This run uses the IHP SG13G2 PDK with a modified .lib file. The gates' delay, capacitance and power values were changed, so the results differ from those of the original IHP SG13G2. The other PDK files (.lef, .gds, wire RC) are unchanged.

## src/rtl/dbg_responder_pkg.sv

```systemverilog
// Shared debug package: FSM encodings and default widths used by the responder and the debugger side.
package dbg_responder_pkg;

  localparam int DBG_ADDR_W = 8;
  localparam int DBG_DATA_W = 32;
  localparam int DBG_RF_AW  = 5;

  typedef enum logic {
    HALT = 1'b0,
    RUN  = 1'b1
  } run_state_t;

  typedef enum logic [1:0] {
    R_IDLE = 2'd0,
    R_REQ  = 2'd1,
    R_CAP  = 2'd2
  } rd_state_t;

endpackage

```

## src/rtl/dbg_responder_if.sv

```systemverilog
// Debug inspect bus: shared-memory read port (1-cycle read latency) and combinational register-file read port.
interface dbg_responder_if
  import dbg_responder_pkg::*;
#(
  parameter int ADDR_W = DBG_ADDR_W,
  parameter int DATA_W = DBG_DATA_W,
  parameter int RF_AW  = DBG_RF_AW
);

  logic              mem_req;
  logic [ADDR_W-1:0] mem_raddr;
  logic [DATA_W-1:0] mem_rdata;
  logic [RF_AW-1:0]  rf_raddr;
  logic [DATA_W-1:0] rf_rdata;

  modport master (
    output mem_req,
    output mem_raddr,
    output rf_raddr,
    input  mem_rdata,
    input  rf_rdata
  );

  modport slave (
    input  mem_req,
    input  mem_raddr,
    input  rf_raddr,
    output mem_rdata,
    output rf_rdata
  );

endinterface

```

## src/rtl/dbg_stepgen.sv

```systemverilog
// Run/step generator: cpu_en is high for exactly as many cycles as run was sampled high, one cycle late.
// icount counts enabled cycles and wraps at 16 bits; no backpressure.
module dbg_stepgen
  import dbg_responder_pkg::*;
(
  input  logic        clk,
  input  logic        rst_n,
  input  logic        run,
  output logic        cpu_en,
  output logic [15:0] icount
);

  run_state_t state;

  always_ff @(posedge clk) begin
    if (!rst_n) begin
      state  <= HALT;
      cpu_en <= 1'b0;
      icount <= '0;
    end else begin
      icount <= icount + {15'd0, cpu_en};
      case (state)
        HALT: if (run) begin
          state  <= RUN;
          cpu_en <= 1'b1;
        end
        RUN: if (!run) begin
          state  <= HALT;
          cpu_en <= 1'b0;
        end
      endcase
    end
  end

endmodule

```

## src/rtl/dbg_responder.sv

```systemverilog
// Debug responder: gates the CPU via dbg_stepgen and reads memory/regfile for the debugger while halted.
// Memory result lands 2 cycles after mem_req; a run request aborts an in-flight read (run always wins).
module dbg_responder
  import dbg_responder_pkg::*;
#(
  parameter int ADDR_W = DBG_ADDR_W,
  parameter int DATA_W = DBG_DATA_W,
  parameter int RF_AW  = DBG_RF_AW
)(
  input  logic               clk,
  input  logic               rst_n,
  input  logic               run,
  input  logic [ADDR_W-1:0]  addr,
  output logic               cpu_en,
  input  logic [DATA_W-1:0]  cpu_pc,
  output logic [ADDR_W-1:0]  pc,
  dbg_responder_if.master    bus,
  output logic [DATA_W-1:0]  mem_data,
  output logic [DATA_W-1:0]  reg_data,
  output logic               stale,
  output logic [15:0]        icount
);

  rd_state_t         rd_state;
  logic [ADDR_W-1:0] lat_addr;
  logic              mem_req_q;
  logic              addr_diff;
  logic              unused_pc_bits;

  dbg_stepgen u_stepgen (
    .clk    (clk),
    .rst_n  (rst_n),
    .run    (run),
    .cpu_en (cpu_en),
    .icount (icount)
  );

  assign addr_diff      = (addr != lat_addr);
  assign bus.mem_req    = mem_req_q;
  assign bus.mem_raddr  = lat_addr;
  assign bus.rf_raddr   = addr[RF_AW-1:0];
  assign unused_pc_bits = ^{cpu_pc[DATA_W-1:ADDR_W+2], cpu_pc[1:0]};

  // Reads start only when the CPU is halted now and stays halted next cycle,
  // so mem_req can never overlap cpu_en.
  always_ff @(posedge clk) begin
    if (!rst_n) begin
      rd_state  <= R_IDLE;
      lat_addr  <= '0;
      mem_req_q <= 1'b0;
      mem_data  <= '0;
      stale     <= 1'b1;
    end else begin
      case (rd_state)
        R_IDLE: begin
          if (!run && !cpu_en && (stale || addr_diff)) begin
            rd_state  <= R_REQ;
            lat_addr  <= addr;
            mem_req_q <= 1'b1;
            stale     <= 1'b1;
          end else begin
            stale <= stale | run | cpu_en | addr_diff;
          end
        end
        R_REQ: begin
          mem_req_q <= 1'b0;
          stale     <= 1'b1;
          rd_state  <= run ? R_IDLE : R_CAP;
        end
        R_CAP: begin
          rd_state <= R_IDLE;
          if (run) begin
            stale <= 1'b1;
          end else begin
            mem_data <= bus.mem_rdata;
            stale    <= addr_diff;
          end
        end
        default: begin
          rd_state  <= R_IDLE;
          mem_req_q <= 1'b0;
          stale     <= 1'b1;
        end
      endcase
    end
  end

  always_ff @(posedge clk) begin
    if (!rst_n) begin
      reg_data <= '0;
      pc       <= '0;
    end else begin
      reg_data <= bus.rf_rdata;
      pc       <= cpu_pc[ADDR_W+1:2];
    end
  end

endmodule

```

## src/flat_wrapper.sv

```systemverilog
// flat-port wrapper written by rule: the top's interface ports become plain ports
module dbg_responder_flat import dbg_responder_pkg::*;
#(
  parameter int ADDR_W = DBG_ADDR_W,
  parameter int DATA_W = DBG_DATA_W,
  parameter int RF_AW  = DBG_RF_AW
)
  (clk, rst_n, run, addr, cpu_en, cpu_pc, pc, mem_data, reg_data, stale, icount, bus_mem_req, bus_mem_raddr, bus_rf_raddr, bus_mem_rdata, bus_rf_rdata);
  dbg_responder_if #(.ADDR_W(ADDR_W), .DATA_W(DATA_W), .RF_AW(RF_AW)) bus_i ();
  input  logic clk;
  input  logic rst_n;
  input  logic run;
  input  logic [ADDR_W-1:0] addr;
  output logic cpu_en;
  input  logic [DATA_W-1:0] cpu_pc;
  output logic [ADDR_W-1:0] pc;
  output logic [DATA_W-1:0] mem_data;
  output logic [DATA_W-1:0] reg_data;
  output logic stale;
  output logic [15:0] icount;
  output wire logic [$bits(bus_i.mem_req)-1:0] bus_mem_req;
  output wire logic [$bits(bus_i.mem_raddr)-1:0] bus_mem_raddr;
  output wire logic [$bits(bus_i.rf_raddr)-1:0] bus_rf_raddr;
  input wire logic [$bits(bus_i.mem_rdata)-1:0] bus_mem_rdata;
  input wire logic [$bits(bus_i.rf_rdata)-1:0] bus_rf_rdata;
  assign bus_mem_req = bus_i.mem_req;
  assign bus_mem_raddr = bus_i.mem_raddr;
  assign bus_rf_raddr = bus_i.rf_raddr;
  assign bus_i.mem_rdata = bus_mem_rdata;
  assign bus_i.rf_rdata = bus_rf_rdata;
  dbg_responder #(.ADDR_W(ADDR_W), .DATA_W(DATA_W), .RF_AW(RF_AW)) u_core (.clk(clk), .rst_n(rst_n), .run(run), .addr(addr), .cpu_en(cpu_en), .cpu_pc(cpu_pc), .pc(pc), .bus(bus_i), .mem_data(mem_data), .reg_data(reg_data), .stale(stale), .icount(icount));
endmodule
```

## config.mk

```make
export PLATFORM = ihp-sg13g2
export DESIGN_NAME = dbg_responder_flat
export DESIGN_NICKNAME = d
export VERILOG_FILES = /design/src/rtl/dbg_responder_pkg.sv /design/src/rtl/dbg_responder_if.sv /design/src/rtl/dbg_stepgen.sv /design/src/rtl/dbg_responder.sv /design/src/flat_wrapper.sv
export SDC_FILE = /design/constraint.sdc
export NUM_CORES = 1
export LEC_CHECK = 0
export BUFFER_PORTS_ARGS = -buffer_cell sg13g2_buf_2
export CAP_MARGIN = 0
export CORE_UTILIZATION = 35
export DETAILED_ROUTE_END_ITERATION = 10
export GPL_ROUTABILITY_DRIVEN = 0
export LIB_FILES = /design/modified/sg13g2_stdcell_typ_1p20V_25C.lib
export PLACE_DENSITY = 0.6
export REMOVE_ABC_BUFFERS = 1
export SYNTH_ARGS = -nofsm -noshare
export SYNTH_HDL_FRONTEND = slang
export SYNTH_SLANG_ARGS = --single-unit
```

## constraint.sdc

```tcl
create_clock -name clk -period 1.9 [get_ports clk]
set_input_delay 0.095 -clock clk [delete_from_list [all_inputs] [get_ports clk]]
set_output_delay 0.095 -clock clk [all_outputs]
set_load 0.02 [all_outputs]
```

## ihp-sg13g2_excerpts/config.mk

```make
# Some lines of ihp-sg13g2/config.mk
# The design's config.mk overrides what is set with ?=.
export DONT_USE_CELLS += \
sg13g2_lgcp_1 \
sg13g2_sighold \
sg13g2_slgcp_1 \
sg13g2_dfrbp_2
export CORE_MARGIN ?= 17.5
export PLACE_DENSITY ?= 0.65
export MIN_ROUTING_LAYER    ?= Metal2
export MAX_ROUTING_LAYER    ?= Metal5
```

## ihp-sg13g2_excerpts/tech.lef

```lef
# Some lines of ihp-sg13g2/lef/sg13g2_tech.lef
LAYER Metal2
  TYPE ROUTING ;
  DIRECTION VERTICAL ;
  PITCH 0.48 ;
  WIDTH 0.20 ;
END Metal2
LAYER Metal3
  TYPE ROUTING ;
  DIRECTION HORIZONTAL ;
  PITCH 0.42 ;
  WIDTH 0.20 ;
END Metal3
LAYER Metal4
  TYPE ROUTING ;
  DIRECTION VERTICAL ;
  PITCH 0.48 ;
  WIDTH 0.20 ;
END Metal4
LAYER Metal5
  TYPE ROUTING ;
  DIRECTION HORIZONTAL ;
  PITCH 0.42 ;
  WIDTH 0.20 ;
END Metal5
# Some lines of ihp-sg13g2/lef/sg13g2_stdcell.lef
SITE CoreSite
  CLASS CORE ;
  SIZE 0.48 BY 3.78 ;
END CoreSite
```

## ihp-sg13g2_excerpts/setRC.tcl

```tcl
# Some lines of ihp-sg13g2/setRC.tcl
# kohm/um and pF/um, for estimates until the routed wires are extracted.
set_layer_rc -layer Metal2 -resistance 2.53519E-03 -capacitance 1.69121E-04
set_layer_rc -layer Metal3 -resistance 1.54329E-03 -capacitance 1.82832E-04
set_layer_rc -layer Metal4 -resistance 6.31424E-04 -capacitance 1.66454E-04
set_layer_rc -layer Metal5 -resistance 6.84051E-04 -capacitance 8.57431E-05
set_wire_rc -signal -resistance 2.07259E-03 -capacitance 1.73072E-04
set_wire_rc -clock -resistance 2.48603E-03 -capacitance 1.44812E-04
```

## ihp-sg13g2_excerpts/modified/cells.lib

```liberty
/* Modified .lib (not the original IHP SG13G2 values) */
/* An excerpt, not the whole library; the values are the modified ones that the flow read. It holds,
   for a selection of cell families, the type with the most instances after synthesis of run 1. It
   also covers part of the worst setup path after layout of run 1. Some of that path's arcs have
   their delay table, with only the index points near the path's slews and loads. Further tables are
   examples, with their first few index points only. Other cells, attributes and tables are omitted.
   */
/* /design/modified/sg13g2_stdcell_typ_1p20V_25C.lib (modified) */
library (sg13g2_stdcell_typ_1p20V_25C) {
  delay_model : table_lookup;
  capacitive_load_unit (1,pf);
  leakage_power_unit : "1pW";
  time_unit : "1ns";
  voltage_unit : "1V";
  input_threshold_pct_fall : 50;
  input_threshold_pct_rise : 50;
  nom_voltage : 1.2;
  output_threshold_pct_fall : 50;
  output_threshold_pct_rise : 50;
  slew_lower_threshold_pct_fall : 20;
  slew_lower_threshold_pct_rise : 20;
  slew_upper_threshold_pct_fall : 80;
  slew_upper_threshold_pct_rise : 80;
  power_lut_template (POWER_7x7ds1) {
    variable_1 : input_transition_time;
    variable_2 : total_output_net_capacitance;
  }
  lu_table_template (TIMING_DELAY_7x7ds1) {
    variable_1 : input_net_transition;
    variable_2 : total_output_net_capacitance;
  }
  power_lut_template (passive_POWER_7x1ds1) {
    variable_1 : input_transition_time;
  }
  cell (sg13g2_a21oi_1) {
    area : 9.072;
    cell_leakage_power : 85.8578;
    pin (Y) {
      direction : "output";
      function : "!((A1*A2)+B1)";
      max_capacitance : 0.3;
      timing () {
        related_pin : "A2";
        timing_sense : negative_unate;
        timing_type : combinational;
        cell_rise (TIMING_DELAY_7x7ds1) {
          index_1 ("0.0186, 0.0966");
          index_2 ("0.001, 0.0234");
          values ( \
            "0.0956052, 0.324425", \
            "0.144637, 0.382168" \
          );
        }
      }
    }
    pin (A1) {
      direction : "input";
      capacitance : 0.00268239;
    }
    pin (A2) {
      direction : "input";
      capacitance : 0.00271405;
    }
    pin (B1) {
      direction : "input";
      capacitance : 0.00256168;
    }
  }
  cell (sg13g2_and2_1) {
    area : 9.072;
    cell_leakage_power : 93.5748;
    pin (X) {
      direction : "output";
      function : "(A*B)";
      max_capacitance : 0.3;
      internal_power () {
        related_pin : "B";
        rise_power (POWER_7x7ds1) {
          index_1 ("0.0186, 0.0966, 0.174");
          index_2 ("0.001, 0.0234, 0.039");
          values ( \
            "0.0074695, 0.00785422, 0.00785646", \
            "0.00723385, 0.00757823, 0.00767032", \
            "0.00719092, 0.00747799, 0.00751122" \
          );
        }
      }
    }
    pin (A) {
      direction : "input";
      capacitance : 0.00175437;
    }
    pin (B) {
      direction : "input";
      capacitance : 0.00174992;
    }
  }
  cell (sg13g2_and4_1) {
    area : 14.5152;
    pin (X) {
      direction : "output";
      function : "(A*B*C*D)";
      max_capacitance : 0.3;
      timing () {
        related_pin : "B";
        timing_sense : positive_unate;
        timing_type : combinational;
        cell_rise (TIMING_DELAY_7x7ds1) {
          index_1 ("0.0966, 0.174, 0.3294");
          index_2 ("0.001, 0.0234");
          values ( \
            "0.263837, 0.404116", \
            "0.303341, 0.446074", \
            "0.364706, 0.512397" \
          );
        }
      }
    }
    pin (A) {
      direction : "input";
      capacitance : 0.00163514;
    }
    pin (B) {
      direction : "input";
      capacitance : 0.0017221;
    }
    pin (C) {
      direction : "input";
      capacitance : 0.00171892;
    }
    pin (D) {
      direction : "input";
      capacitance : 0.00172441;
    }
  }
  cell (sg13g2_buf_1) {
    area : 7.2576;
    cell_leakage_power : 60.6744;
    pin (X) {
      direction : "output";
      function : "A";
      max_capacitance : 0.3;
      timing () {
        related_pin : "A";
        timing_sense : positive_unate;
        timing_type : combinational;
        cell_fall (TIMING_DELAY_7x7ds1) {
          index_1 ("0.0186, 0.0966");
          index_2 ("0.001, 0.0234, 0.039");
          values ( \
            "0.0548062, 0.112207, 0.148485", \
            "0.0889006, 0.147821, 0.184168" \
          );
        }
      }
    }
    pin (A) {
      direction : "input";
      capacitance : 0.00165227;
    }
  }
  cell (sg13g2_buf_2) {
    area : 9.072;
    pin (X) {
      direction : "output";
      function : "A";
      max_capacitance : 0.6;
      timing () {
        related_pin : "A";
        timing_sense : positive_unate;
        timing_type : combinational;
        cell_fall (TIMING_DELAY_7x7ds1) {
          index_1 ("0.0966, 0.174");
          index_2 ("0.001, 0.0468, 0.078");
          values ( \
            "0.101222, 0.166555, 0.203187", \
            "0.126029, 0.193343, 0.230134" \
          );
        }
      }
    }
    pin (A) {
      direction : "input";
      capacitance : 0.00191206;
    }
  }
  cell (sg13g2_dfrbpq_1) {
    area : 48.9888;
    cell_leakage_power : 290.994;
    pin (Q) {
      direction : "output";
      function : "IQ";
      max_capacitance : 0.3;
      timing () {
        related_pin : "CLK";
        timing_sense : non_unate;
        timing_type : rising_edge;
        cell_rise (TIMING_DELAY_7x7ds1) {
          index_1 ("0.0186, 0.0966");
          index_2 ("0.001, 0.0234, 0.039");
          values ( \
            "0.292303, 0.41431, 0.495311", \
            "0.362561, 0.485643, 0.566861" \
          );
        }
      }
    }
    pin (CLK) {
      direction : "input";
      capacitance : 0.00232653;
      internal_power () {
        rise_power (passive_POWER_7x1ds1) {
          index_1 ("0.0186, 0.0966, 0.174");
          values ( \
            "0.0160179, 0.0154577, 0.015496" \
          );
        }
      }
    }
    pin (D) {
      direction : "input";
      capacitance : 0.00119248;
    }
    pin (RESET_B) {
      direction : "input";
      capacitance : 0.00427279;
    }
    ff (IQ,IQN) {
      clear : "RESET_B'";
      clocked_on : "CLK";
      next_state : "D";
    }
  }
  cell (sg13g2_inv_1) {
    area : 5.4432;
    cell_leakage_power : 31.5016;
    pin (Y) {
      direction : "output";
      function : "!(A)";
      max_capacitance : 0.3;
      timing () {
        related_pin : "A";
        timing_sense : negative_unate;
        timing_type : combinational;
        cell_rise (TIMING_DELAY_7x7ds1) {
          index_1 ("0.0186, 0.0966, 0.174");
          index_2 ("0.001, 0.0234");
          values ( \
            "0.0363995, 0.150268", \
            "0.0705051, 0.225461", \
            "0.087543, 0.285023" \
          );
        }
      }
    }
    pin (A) {
      direction : "input";
      capacitance : 0.00206456;
    }
  }
  cell (sg13g2_mux2_1) {
    area : 18.144;
    cell_leakage_power : 201.998;
    pin (X) {
      direction : "output";
      function : "(!S*A0)+(S*A1)";
      max_capacitance : 0.3;
      timing () {
        related_pin : "A0";
        timing_sense : positive_unate;
        timing_type : combinational;
        cell_rise (TIMING_DELAY_7x7ds1) {
          index_1 ("0.0186, 0.0966, 0.174");
          index_2 ("0.001, 0.0234");
          values ( \
            "0.0793178, 0.150218", \
            "0.114972, 0.186207", \
            "0.139235, 0.211366" \
          );
        }
      }
      internal_power () {
        related_pin : "S";
        rise_power (POWER_7x7ds1) {
          index_1 ("0.0186, 0.0966, 0.174");
          index_2 ("0.001, 0.0234");
          values ( \
            "0.0117998, 0.0122946", \
            "0.0116811, 0.0121507", \
            "0.0116405, 0.0120181" \
          );
        }
      }
    }
    pin (A0) {
      direction : "input";
      capacitance : 0.00241908;
    }
    pin (A1) {
      direction : "input";
      capacitance : 0.00250961;
    }
    pin (S) {
      direction : "input";
      capacitance : 0.00439377;
    }
  }
  cell (sg13g2_nand3_1) {
    area : 9.072;
    pin (Y) {
      direction : "output";
      function : "!(A*B*C)";
      max_capacitance : 0.3;
      timing () {
        related_pin : "C";
        timing_sense : negative_unate;
        timing_type : combinational;
        cell_fall (TIMING_DELAY_7x7ds1) {
          index_1 ("0.0186, 0.0966, 0.174");
          index_2 ("0.001, 0.0234, 0.039");
          values ( \
            "0.0742964, 0.250267, 0.371076", \
            "0.107761, 0.290892, 0.412348", \
            "0.129856, 0.325238, 0.448295" \
          );
        }
      }
    }
    pin (A) {
      direction : "input";
      capacitance : 0.00215983;
    }
    pin (B) {
      direction : "input";
      capacitance : 0.00225712;
    }
    pin (C) {
      direction : "input";
      capacitance : 0.00223438;
    }
  }
  cell (sg13g2_nand4_1) {
    area : 10.8864;
    cell_leakage_power : 71.426;
    pin (Y) {
      direction : "output";
      function : "!(A*B*C*D)";
      max_capacitance : 0.3;
    }
    pin (A) {
      direction : "input";
      capacitance : 0.00215327;
    }
    pin (B) {
      direction : "input";
      capacitance : 0.00225775;
    }
    pin (C) {
      direction : "input";
      capacitance : 0.0022718;
    }
    pin (D) {
      direction : "input";
      capacitance : 0.00224951;
    }
  }
  cell (sg13g2_nor2_1) {
    area : 7.2576;
    cell_leakage_power : 67.9973;
    pin (Y) {
      direction : "output";
      function : "!(A+B)";
      max_capacitance : 0.3;
      timing () {
        related_pin : "A";
        timing_sense : negative_unate;
        timing_type : combinational;
        cell_rise (TIMING_DELAY_7x7ds1) {
          index_1 ("0.0186, 0.0966");
          index_2 ("0.001, 0.0234");
          values ( \
            "0.0436258, 0.179834", \
            "0.068235, 0.212202" \
          );
        }
      }
    }
    pin (A) {
      direction : "input";
      capacitance : 0.0026758;
    }
    pin (B) {
      direction : "input";
      capacitance : 0.00256877;
    }
  }
  cell (sg13g2_o21ai_1) {
    area : 9.072;
    cell_leakage_power : 103.845;
    pin (Y) {
      direction : "output";
      function : "!((A1+A2)*B1)";
      max_capacitance : 0.3;
      timing () {
        related_pin : "A1";
        timing_sense : negative_unate;
        timing_type : combinational;
        cell_rise (TIMING_DELAY_7x7ds1) {
          index_1 ("0.0186, 0.0966, 0.174");
          index_2 ("0.001, 0.0234, 0.039");
          values ( \
            "0.0741941, 0.248226, 0.367392", \
            "0.105837, 0.284196, 0.403676", \
            "0.126411, 0.314979, 0.434897" \
          );
        }
      }
    }
    pin (A1) {
      direction : "input";
      capacitance : 0.00269724;
    }
    pin (A2) {
      direction : "input";
      capacitance : 0.00267248;
    }
    pin (B1) {
      direction : "input";
      capacitance : 0.0025677;
    }
  }
  cell (sg13g2_or3_1) {
    area : 12.7008;
    pin (X) {
      direction : "output";
      function : "(A+B+C)";
      max_capacitance : 0.3;
      timing () {
        related_pin : "C";
        timing_sense : positive_unate;
        timing_type : combinational;
        cell_fall (TIMING_DELAY_7x7ds1) {
          index_1 ("0.0186, 0.0966, 0.174");
          index_2 ("0.001, 0.0234");
          values ( \
            "0.205005, 0.340995", \
            "0.257175, 0.39435", \
            "0.299144, 0.438698" \
          );
        }
      }
    }
    pin (A) {
      direction : "input";
      capacitance : 0.00233481;
    }
    pin (B) {
      direction : "input";
      capacitance : 0.00227487;
    }
    pin (C) {
      direction : "input";
      capacitance : 0.00216277;
    }
  }
  cell (sg13g2_or4_1) {
    area : 14.5152;
    cell_leakage_power : 96.805;
    pin (X) {
      direction : "output";
      function : "(A+B+C+D)";
      max_capacitance : 0.3;
    }
    pin (A) {
      direction : "input";
      capacitance : 0.00232906;
    }
    pin (B) {
      direction : "input";
      capacitance : 0.00224744;
    }
    pin (C) {
      direction : "input";
      capacitance : 0.00221795;
    }
    pin (D) {
      direction : "input";
      capacitance : 0.00214406;
    }
  }
  cell (sg13g2_tiehi) {
    area : 7.2576;
    cell_leakage_power : 40.6463;
    pin (L_HI) {
      direction : "output";
      function : "1";
    }
  }
  cell (sg13g2_xnor2_1) {
    area : 14.5152;
    cell_leakage_power : 128.546;
    pin (Y) {
      direction : "output";
      function : "!(A^B)";
      max_capacitance : 0.3;
      timing () {
        related_pin : "A";
        timing_sense : non_unate;
        timing_type : combinational;
        cell_rise (TIMING_DELAY_7x7ds1) {
          index_1 ("0.0186, 0.0966");
          index_2 ("0.001, 0.0234");
          values ( \
            "0.0576599, 0.1976", \
            "0.0868541, 0.231698" \
          );
        }
      }
    }
    pin (A) {
      direction : "input";
      capacitance : 0.00511583;
    }
    pin (B) {
      direction : "input";
      capacitance : 0.00463036;
    }
  }
}
```

Results with the modified .lib:
Cells and area after synthesis of run 1, for the excerpt's cell types
Cells by type
  dfrbpq_1: count 102, area 4996.9 um2
  and2_1: count 74, area 671.3 um2
  mux2_1: count 33, area 598.8 um2
  buf_1: count 30, area 217.7 um2
  nand4_1: count 24, area 261.3 um2
  nor2_1: count 16, area 116.1 um2
  o21ai_1: count 14, area 127.0 um2
  xnor2_1: count 13, area 188.7 um2
  or4_1: count 9, area 130.6 um2
  nand3_1: count 7, area 63.5 um2
  a21oi_1: count 4, area 36.3 um2
  or3_1: count 3, area 38.1 um2
  inv_1: count 3, area 16.3 um2
  and4_1: count 2, area 29.0 um2
  buf_2: count 1, area 9.1 um2
  tiehi: count 1, area 7.3 um2
  types not in the excerpt (12): count 47, area 538.9 um2
  all cells: count 383, area 8046.9 um2

Worst setup path after layout of run 1, arc by arc
Loads are pin plus wire capacitance. Wire resistance can move a delay away from a plain table lookup.
Start of the path
  kind: reg2reg
  launch clock arrival: 0.2664 ns
Arcs
  dfrbpq_1: timing arc CLK -> Q, transitions rise -> rise, wire delay to the input 0.0000 ns, input slew 0.0296 ns, fanout 6, load 0.0243 pF, cell delay 0.4286 ns, arrival at the output 0.6950 ns
  and4_1: timing arc B -> X, transitions rise -> rise, wire delay to the input 0.0004 ns, input slew 0.1952 ns, fanout 2, load 0.0067 pF, cell delay 0.3483 ns, arrival at the output 1.0437 ns
  nand3_1: timing arc C -> Y, transitions rise -> fall, wire delay to the input 0.0001 ns, input slew 0.0904 ns, fanout 1, load 0.0032 pF, cell delay 0.1234 ns, arrival at the output 1.1672 ns
  buf_2: timing arc A -> X, transitions fall -> fall, wire delay to the input 0.0000 ns, input slew 0.1040 ns, fanout 5, load 0.0180 pF, cell delay 0.1277 ns, arrival at the output 1.2950 ns
  buf_1: timing arc A -> X, transitions fall -> fall, wire delay to the input 0.0003 ns, input slew 0.0431 ns, fanout 2, load 0.0049 pF, cell delay 0.0755 ns, arrival at the output 1.3708 ns
  or3_1: timing arc C -> X, transitions fall -> fall, wire delay to the input 0.0000 ns, input slew 0.0265 ns, fanout 1, load 0.0032 pF, cell delay 0.2237 ns, arrival at the output 1.5946 ns
  a21oi_1: timing arc A2 -> Y, transitions fall -> rise, wire delay to the input 0.0000 ns, input slew 0.0640 ns, fanout 1, load 0.0019 pF, cell delay 0.1334 ns, arrival at the output 1.7280 ns
End of the path
  data arrival time: 1.7280 ns
  required time: 1.9139 ns
  slack: 0.1858 ns

Results with the modified .lib:
==> reports/metrics.csv, run 1 <==
stage;metric;value;unit
status;status;finished, violations left;
status;violations;fanout limit;
finish;regArea;5000;µm²
worst_setup_path;rr_worst_depth;6;
cts;cts_resized;0;
worst_setup_path;cp-end-kind;register;
cts;path_clk_slew;0.03;ns
drt;drtPass1Iterations;4;
worst_setup_path;r2r_start;u_core.u_stepgen.icount[4];
drt;num_vias;3480;
timing;setup_viol;0;
cts;htree_levels;4;
floorplan;rows;39;
worst_setup_path;cpMaxStageDelayCell;dfrbpq_1;
timing;worstMarginPinSlew;0.328;ns
pwr;peakVddDrop;6200;µV
yosys;yosysUniqueCellTypes;28;
grt;track_usage;0.0672;
worst_setup_path;critPathArrivalTime;1.73;ns
drt;wl_per_cell;24.6;µm
worst_setup_path;critical_path_class;register to register;
drt;metal2Wirelength;9.30;mm
finish;multiInputGateArea;2740;µm²
floorplan;dieWidth;187;µm
timing;drv_slew;0;
cts;hold_buffers;0;
grt;antenna_found_initial;0;
drt;dr.first_iter.drc_count;197;
finish;nNetsFinal;813;
place;portBuffers;186;
cts;cts_tree;done;
floorplan;initial_core_util;0.361;
drt;drc;0;
timing;rsz0062_at_grt;false;
floorplan;taps;0;
cts;cts_setup_buffers;0;
place;dpl.hpwl;14.4;mm
timing;maxSlewHeadroom;0.869;
yosys;synth_area;8050;µm²
timing;fin_ws;0.186;ns
floorplan;core-area;22300;µm²
worst_setup_path;critPathMaxStageDelay;0.43;ns
run;max-cap-violations;0;
pwr;power.density;673;nW/µm²
yosys;ys_warn_count;1;
drt;wl_metal3;8.09;mm
timing;max_freq;583;MHz
worst_setup_path;crit_chain;and4_1 -> nand3_1 -> buf_2 -> buf_1 -> or3_1 -> a21oi_1;
yosys;syn_area_per_cell;21.0;µm²
worst_setup_path;crit_fanout;6;
pwr;power;7.70;mW
finish;n_antenna_cell;0;
cts;cts_buffers;17;
yosys;synth_cells;383;
cts;clock_path_buffers;2;
worst_setup_path;rr_endpoint;u_core.u_stepgen.icount[10];
place;place_ws;0.0693;ns
floorplan;die_h;187;µm
yosys;synth-seq-area-share;0.621;
drt;finalWirelength;17.6;mm
timing;period_minus_slack;1.71;ns
min_path;hp-class;input pin to register;
finish;fillers;1292;
grt;grt.overflow.total;0;
min_path;hold_end;u_core.rd_state[1];
grt;grt_first_pass_wirelength;26.3;mm
worst_setup_path;reg2reg_slack;0.19;ns
drt;wl_metal4;189;µm
timing;fin_skew;0.00421;ns
timing;period_share;0.902;
grt;grt_max_degree;17;
finish;syn_to_final_growth;42.2;%
cts;worstSkewPairLatency;0.27;ns
floorplan;ios;211;
min_path;hp-start;run;
grt;grt_pass1_vias;3765;
timing;drv_fanout;1;
drt;viasPerCell;4.87;
yosys;ys_seq_elements;102;
min_path;holdPathStages;2;
worst_setup_path;required;1.91;ns
floorplan;die_area;34800;µm²
worst_setup_path;startpoint_type;register;
timing;hold_viol;0;
cts;cts_root_buf;buf_8;
drt;postRouteAntennaNets;0;
cts;clock-sinks;102;
pwr;p_leak;506;nW
finish;drive_gt1_frac;0.305;
Yosys cell counts:
cell type,instances,area [µm²]
buf_2,1,9.07
nand2_1,13,94.3
o21ai_1,14,127
buf_1,30,218
a21oi_2,1,14.5
inv_1,3,16.3
dfrbpq_1,102,5000
nor2b_1,1,9.07
or3_1,3,38.1
nor3_1,2,18.1
tiehi,1,7.26
buf_16,1,45.4
nor4_1,3,32.7
nand3b_1,1,12.7
and4_1,2,29.0
xor2_1,7,102
nor4_2,1,21.8
nand3_1,7,63.5
xnor2_1,13,189
buf_4,1,14.5
nor2_1,16,116
and2_1,74,671
and3_1,8,102
mux2_1,33,599
nand4_1,24,261
nand2b_1,8,72.6
a21oi_1,4,36.3
or4_1,9,131
worst max-delay path: cells and delay by family (launching register included):
kind                   cells  cell delay (ns)
AND/OR/NAND/NOR            3             0.69
flip-flops                 1             0.43
buffers and inverters      2             0.21
AO/OA/AOI/OAI              1             0.13
cell families after synthesis:
| group | synth area share |
|---|---|
| buffers and inverters | 0.0377 |
| DFF | 0.621 |
| muxes | 0.0744 |
| other | 0.000902 |
| and+or+nand+nor | 0.208 |
| xor gates and xnor gates | 0.0361 |
| AOI/OAI and AO/OA | 0.0221 |
report_power, final:
group | switching [mW] | total (mW) | internal, mW
registers | 0.0210 | 4.35 | 4.33
logic | 0.168 | 0.386 | 0.218
clock network | 0.544 | 2.97 | 2.42
total | 0.733 | 7.70 | 6.97
through the flow:
stage / utilization / TNS [ns] / cell area, µm² / cells / hold slack [ns]
floorplan: - / -14.57 / 8490 / 451 / 0.183
global placement: 0.472 / 0 / 10500 / 683 / 0.303
detailed placement: 0.472 / 0 / 10500 / 683 / 0.309
CTS: 0.512 / 0 / 11400 / 710 / 0.0209
global route: 0.513 / 0 / 11400 / 714 / 0.0152
finish: 0.513 / 0 / 11400 / 714 / 0.0343
cells in the final DEF (no fill, tap or decap), drive strengths merged, types with 13 or more instances in the layout:
| cell type | netlist | layout |
|---|---|---|
| and2 | 74 | 74 |
| buf | 33 | 263 |
| dfrbpq | 102 | 102 |
| mux2 | 33 | 33 |
| nand2 | 13 | 13 |
| nand4 | 24 | 24 |
| nor2 | 16 | 16 |
| o21ai | 14 | 14 |
| tiehi | 1 | 102 |
| xnor2 | 13 | 13 |
registers in the layout (all words and copies together), names as in the netlist:
name / cells
u_core.bus.mem_req: 1
u_core.reg_data: 32
u_core.mem_data: 32
u_core.u_stepgen.cpu_en: 1
u_core.u_stepgen.state: 1
u_core.bus.mem_raddr: 8
u_core.pc: 8
u_core.stale: 1
u_core.rd_state: 2
u_core.u_stepgen.icount: 16
metal layers:
layer | vias up | global-route usage | part of all wire
Metal4 | 0 | 0 | 0.011
Metal1 | 1935 | - | -
Metal2 | 1495 | 0.165 | 0.53
Metal5 | - | 0 | 0
Metal3 | 50 | 0.109 | 0.46
area by class of cell:
type / instances / area share
repair buffers: 236 / 0.180
clock buffers: 27 / 0.0782
multi-input cells: 244 / 0.239
inverters: 3 / 0.00143
tie cells: 102 / 0.0647
flip-flops and latches: 102 / 0.437
worst max path at each step:
stage / slack [ns] / cells after the start / to / from
after global placement: 0.13 / 4 / u_core.u_stepgen.icount[12] / u_core.u_stepgen.cpu_en
after global routing: 0.03 / 6 / u_core.mem_data[27] / u_core.rd_state[0]
final: 0.19 / 6 / u_core.u_stepgen.icount[10] / u_core.u_stepgen.icount[4]
after detailed placement: 0.07 / 4 / u_core.u_stepgen.icount[12] / u_core.u_stepgen.icount[4]
after floorplan: -0.40 / 4 / u_core.mem_data[0] / u_core.rd_state[0]
after CTS: 0.06 / 4 / u_core.u_stepgen.icount[12] / u_core.u_stepgen.icount[4]
No activity file was read; power rests on OpenSTA's default activity.
==> run 2, diff against run 1 <==
--- a/config.mk
+++ b/config.mk
@@ -7,6 +7,7 @@
 export LEC_CHECK = 0
 export BUFFER_PORTS_ARGS = -buffer_cell sg13g2_buf_2
 export CAP_MARGIN = 0
+export CORE_MARGIN = 35
 export CORE_UTILIZATION = 35
 export DETAILED_ROUTE_END_ITERATION = 10
 export GPL_ROUTABILITY_DRIVEN = 0
Results with the modified .lib:
==> run 2 against run 1 <==
Effect of this change: the flow still finishes with violations (fanout limit); register-to-register slack got worse by 0.04 ns; worst setup slack got worse by 0.043 ns; worst hold slack got worse by 0.0059 ns; critical path type unchanged; global-route usage fell by 1.3 points; final cell count fell by 0.98%; sequential cell count did not move; critical path depth fell by 1.
==> reports/metrics.csv, run 2 (same netlist as run 1, synthesis figures left out) <==
stage;metric;value;unit
finish;final_common_cell;buf_2;
worst_setup_path;reg2reg_slack;0.14;ns
timing;drv_fanout;1;
finish;n_antenna_cell;0;
cts;worstSkewPairLatency;0.27;ns
floorplan;initial_core_util;0.361;
worst_setup_path;required;1.88;ns
drt;finalWirelength;20.5;mm
worst_setup_path;rr_endpoint;u_core.u_stepgen.icount[11];
worst_setup_path;startpoint_type;register;
timing;drv_slew;0;
drt;postRouteAntennaNets;0;
pwr;p_leak;517;nW
min_path;hold_end;u_core.rd_state[1];
grt;track_usage;0.0539;
finish;syn_to_final_growth;41.6;%
place;dpl.hpwl;17.4;mm
drt;viasPerCell;4.92;
grt;antenna_found_initial;0;
cts;cts_setup_buffers;0;
worst_setup_path;crit_chain;and4_1 -> nand3_1 -> buf_2 -> or3_1 -> a21oi_1;
pwr;power;7.71;mW
pwr;power.density;676;nW/µm²
finish;final_core_util;0.511;
drt;dr.first_iter.drc_count;140;
min_path;hp-start;run;
cts;cts_buffers;17;
finish;top_regs;u_core.mem_data x32, u_core.reg_data x32, u_core.u_stepgen.icount x16;
place;portBuffers;186;
min_path;hp-class;input pin to register;
status;violations;fanout limit;
worst_setup_path;rr_worst_depth;5;
timing;setup_viol;0;
floorplan;rows;39;
floorplan;taps;0;
cts;hold_buffers;0;
status;status;finished, violations left;
timing;period_minus_slack;1.76;ns
timing;rsz0062_at_grt;false;
timing;fin_hold_ws;0.0284;ns
grt;grt_first_pass_wirelength;28.2;mm
worst_setup_path;critPathArrivalTime;1.74;ns
timing;fin_skew;0.00244;ns
cts;htree_levels;4;
cts;cts_root_buf;buf_8;
floorplan;die_h;222;µm
cts;cts_resized;0;
timing;maxSlewHeadroom;0.869;
finish;most-common-layout-cells;buf_2, dfrbpq_1, tiehi, and2_1, buf_1;
worst_setup_path;r2r_start;u_core.u_stepgen.icount[4];
grt;grt_max_degree;17;
floorplan;die_area;49100;µm²
drt;wl_per_cell;29.1;µm
worst_setup_path;cpMaxStageDelayCell;dfrbpq_1;
floorplan;core-area;22300;µm²
place;dp_cells;678;
floorplan;ios;211;
cts;clock-sinks;102;
cts;cts_tree;done;
timing;period_share;0.925;
cts;path_clk_slew;0.03;ns
min_path;holdPathStages;2;
worst_setup_path;critPathMaxStageDelay;0.43;ns
run;max-cap-violations;0;
timing;max_freq;569;MHz
finish;drive_gt1_frac;0.310;
timing;worstMarginPinSlew;0.328;ns
drt;num_vias;3479;
worst_setup_path;critical_path_class;register to register;
grt;grt.overflow.total;0;
worst_setup_path;cp-end-kind;register;
grt;grt_pass1_vias;3656;
finish;nNetsFinal;806;
finish;fin_cells;707;
floorplan;dieWidth;222;µm
cts;clock_path_buffers;2;
drt;drc;0;
drt;drtPass1Iterations;4;
worst_setup_path;crit_fanout;6;
timing;hold_viol;0;
pwr;peakVddDrop;10500;µV
-- run 2: changes by cell type in the layout (fill, tap and decap cells not counted), sizes merged --
cell | before | now
buf | 263 | 256
-- run 2: per-stage QoR --
stage | TNS (ns) | instance area (µm²) | setup WS (ns)
after floorplan | -14.57 | 8490 | -0.404
after global placement | 0 | 10500 | 0.113
after detailed placement | 0 | 10500 | 0.0456
after CTS | 0 | 11400 | 0.0304
after global routing | 0 | 11400 | 0.0169
final | 0 | 11400 | 0.143
-- run 2: final cells by class --
cell class / instances / area [µm²]
Clock buffer: 27 / 894
Fill cell: 1234 / 10900
Inverter: 3 / 16.3
Multi-Input combinational cell: 244 / 2740
Sequential cell: 102 / 5000
Tie cell: 102 / 740
Timing Repair Buffer: 229 / 2010
-- run 2: how the worst max path moves through the flow --
| stage | slack, ns | endpoint | startpoint |
|---|---|---|---|
| floorplan | -0.40 | u_core.mem_data[0] | u_core.rd_state[0] |
| global placement | 0.11 | u_core.u_stepgen.icount[12] | u_core.u_stepgen.icount[4] |
| detailed placement | 0.05 | u_core.u_stepgen.icount[11] | u_core.u_stepgen.icount[4] |
| CTS | 0.03 | u_core.u_stepgen.icount[11] | u_core.u_stepgen.icount[4] |
| global route | 0.02 | u_core.bus.mem_raddr[0] | u_core.bus.mem_raddr[4] |
| finish | 0.14 | u_core.u_stepgen.icount[11] | u_core.u_stepgen.icount[4] |
-- run 2: worst max-delay path, delay by kind of cell, from the launching register on --
| kind | cells | cell delay [ns] |
|---|---|---|
| AOI/OAI and AO/OA | 1 | 0.16 |
| buffers and inverters | 1 | 0.14 |
| DFF | 1 | 0.43 |
| and+or+nand+nor | 3 | 0.74 |
-- run 2: metal layers --
layer | wire, µm | track usage | vias up
Metal1 | - | - | 1915
Metal2 | 10800 | 0.128 | 1538
Metal3 | 9590 | 0.0916 | 26
Metal4 | 134 | 0 | 0
Metal5 | 0 | 0 | -
-- run 2: power by group --
part           internal [mW]  switching (mW)
clock                   2.42           0.545
sequential              4.33          0.0192
combinational          0.217           0.174
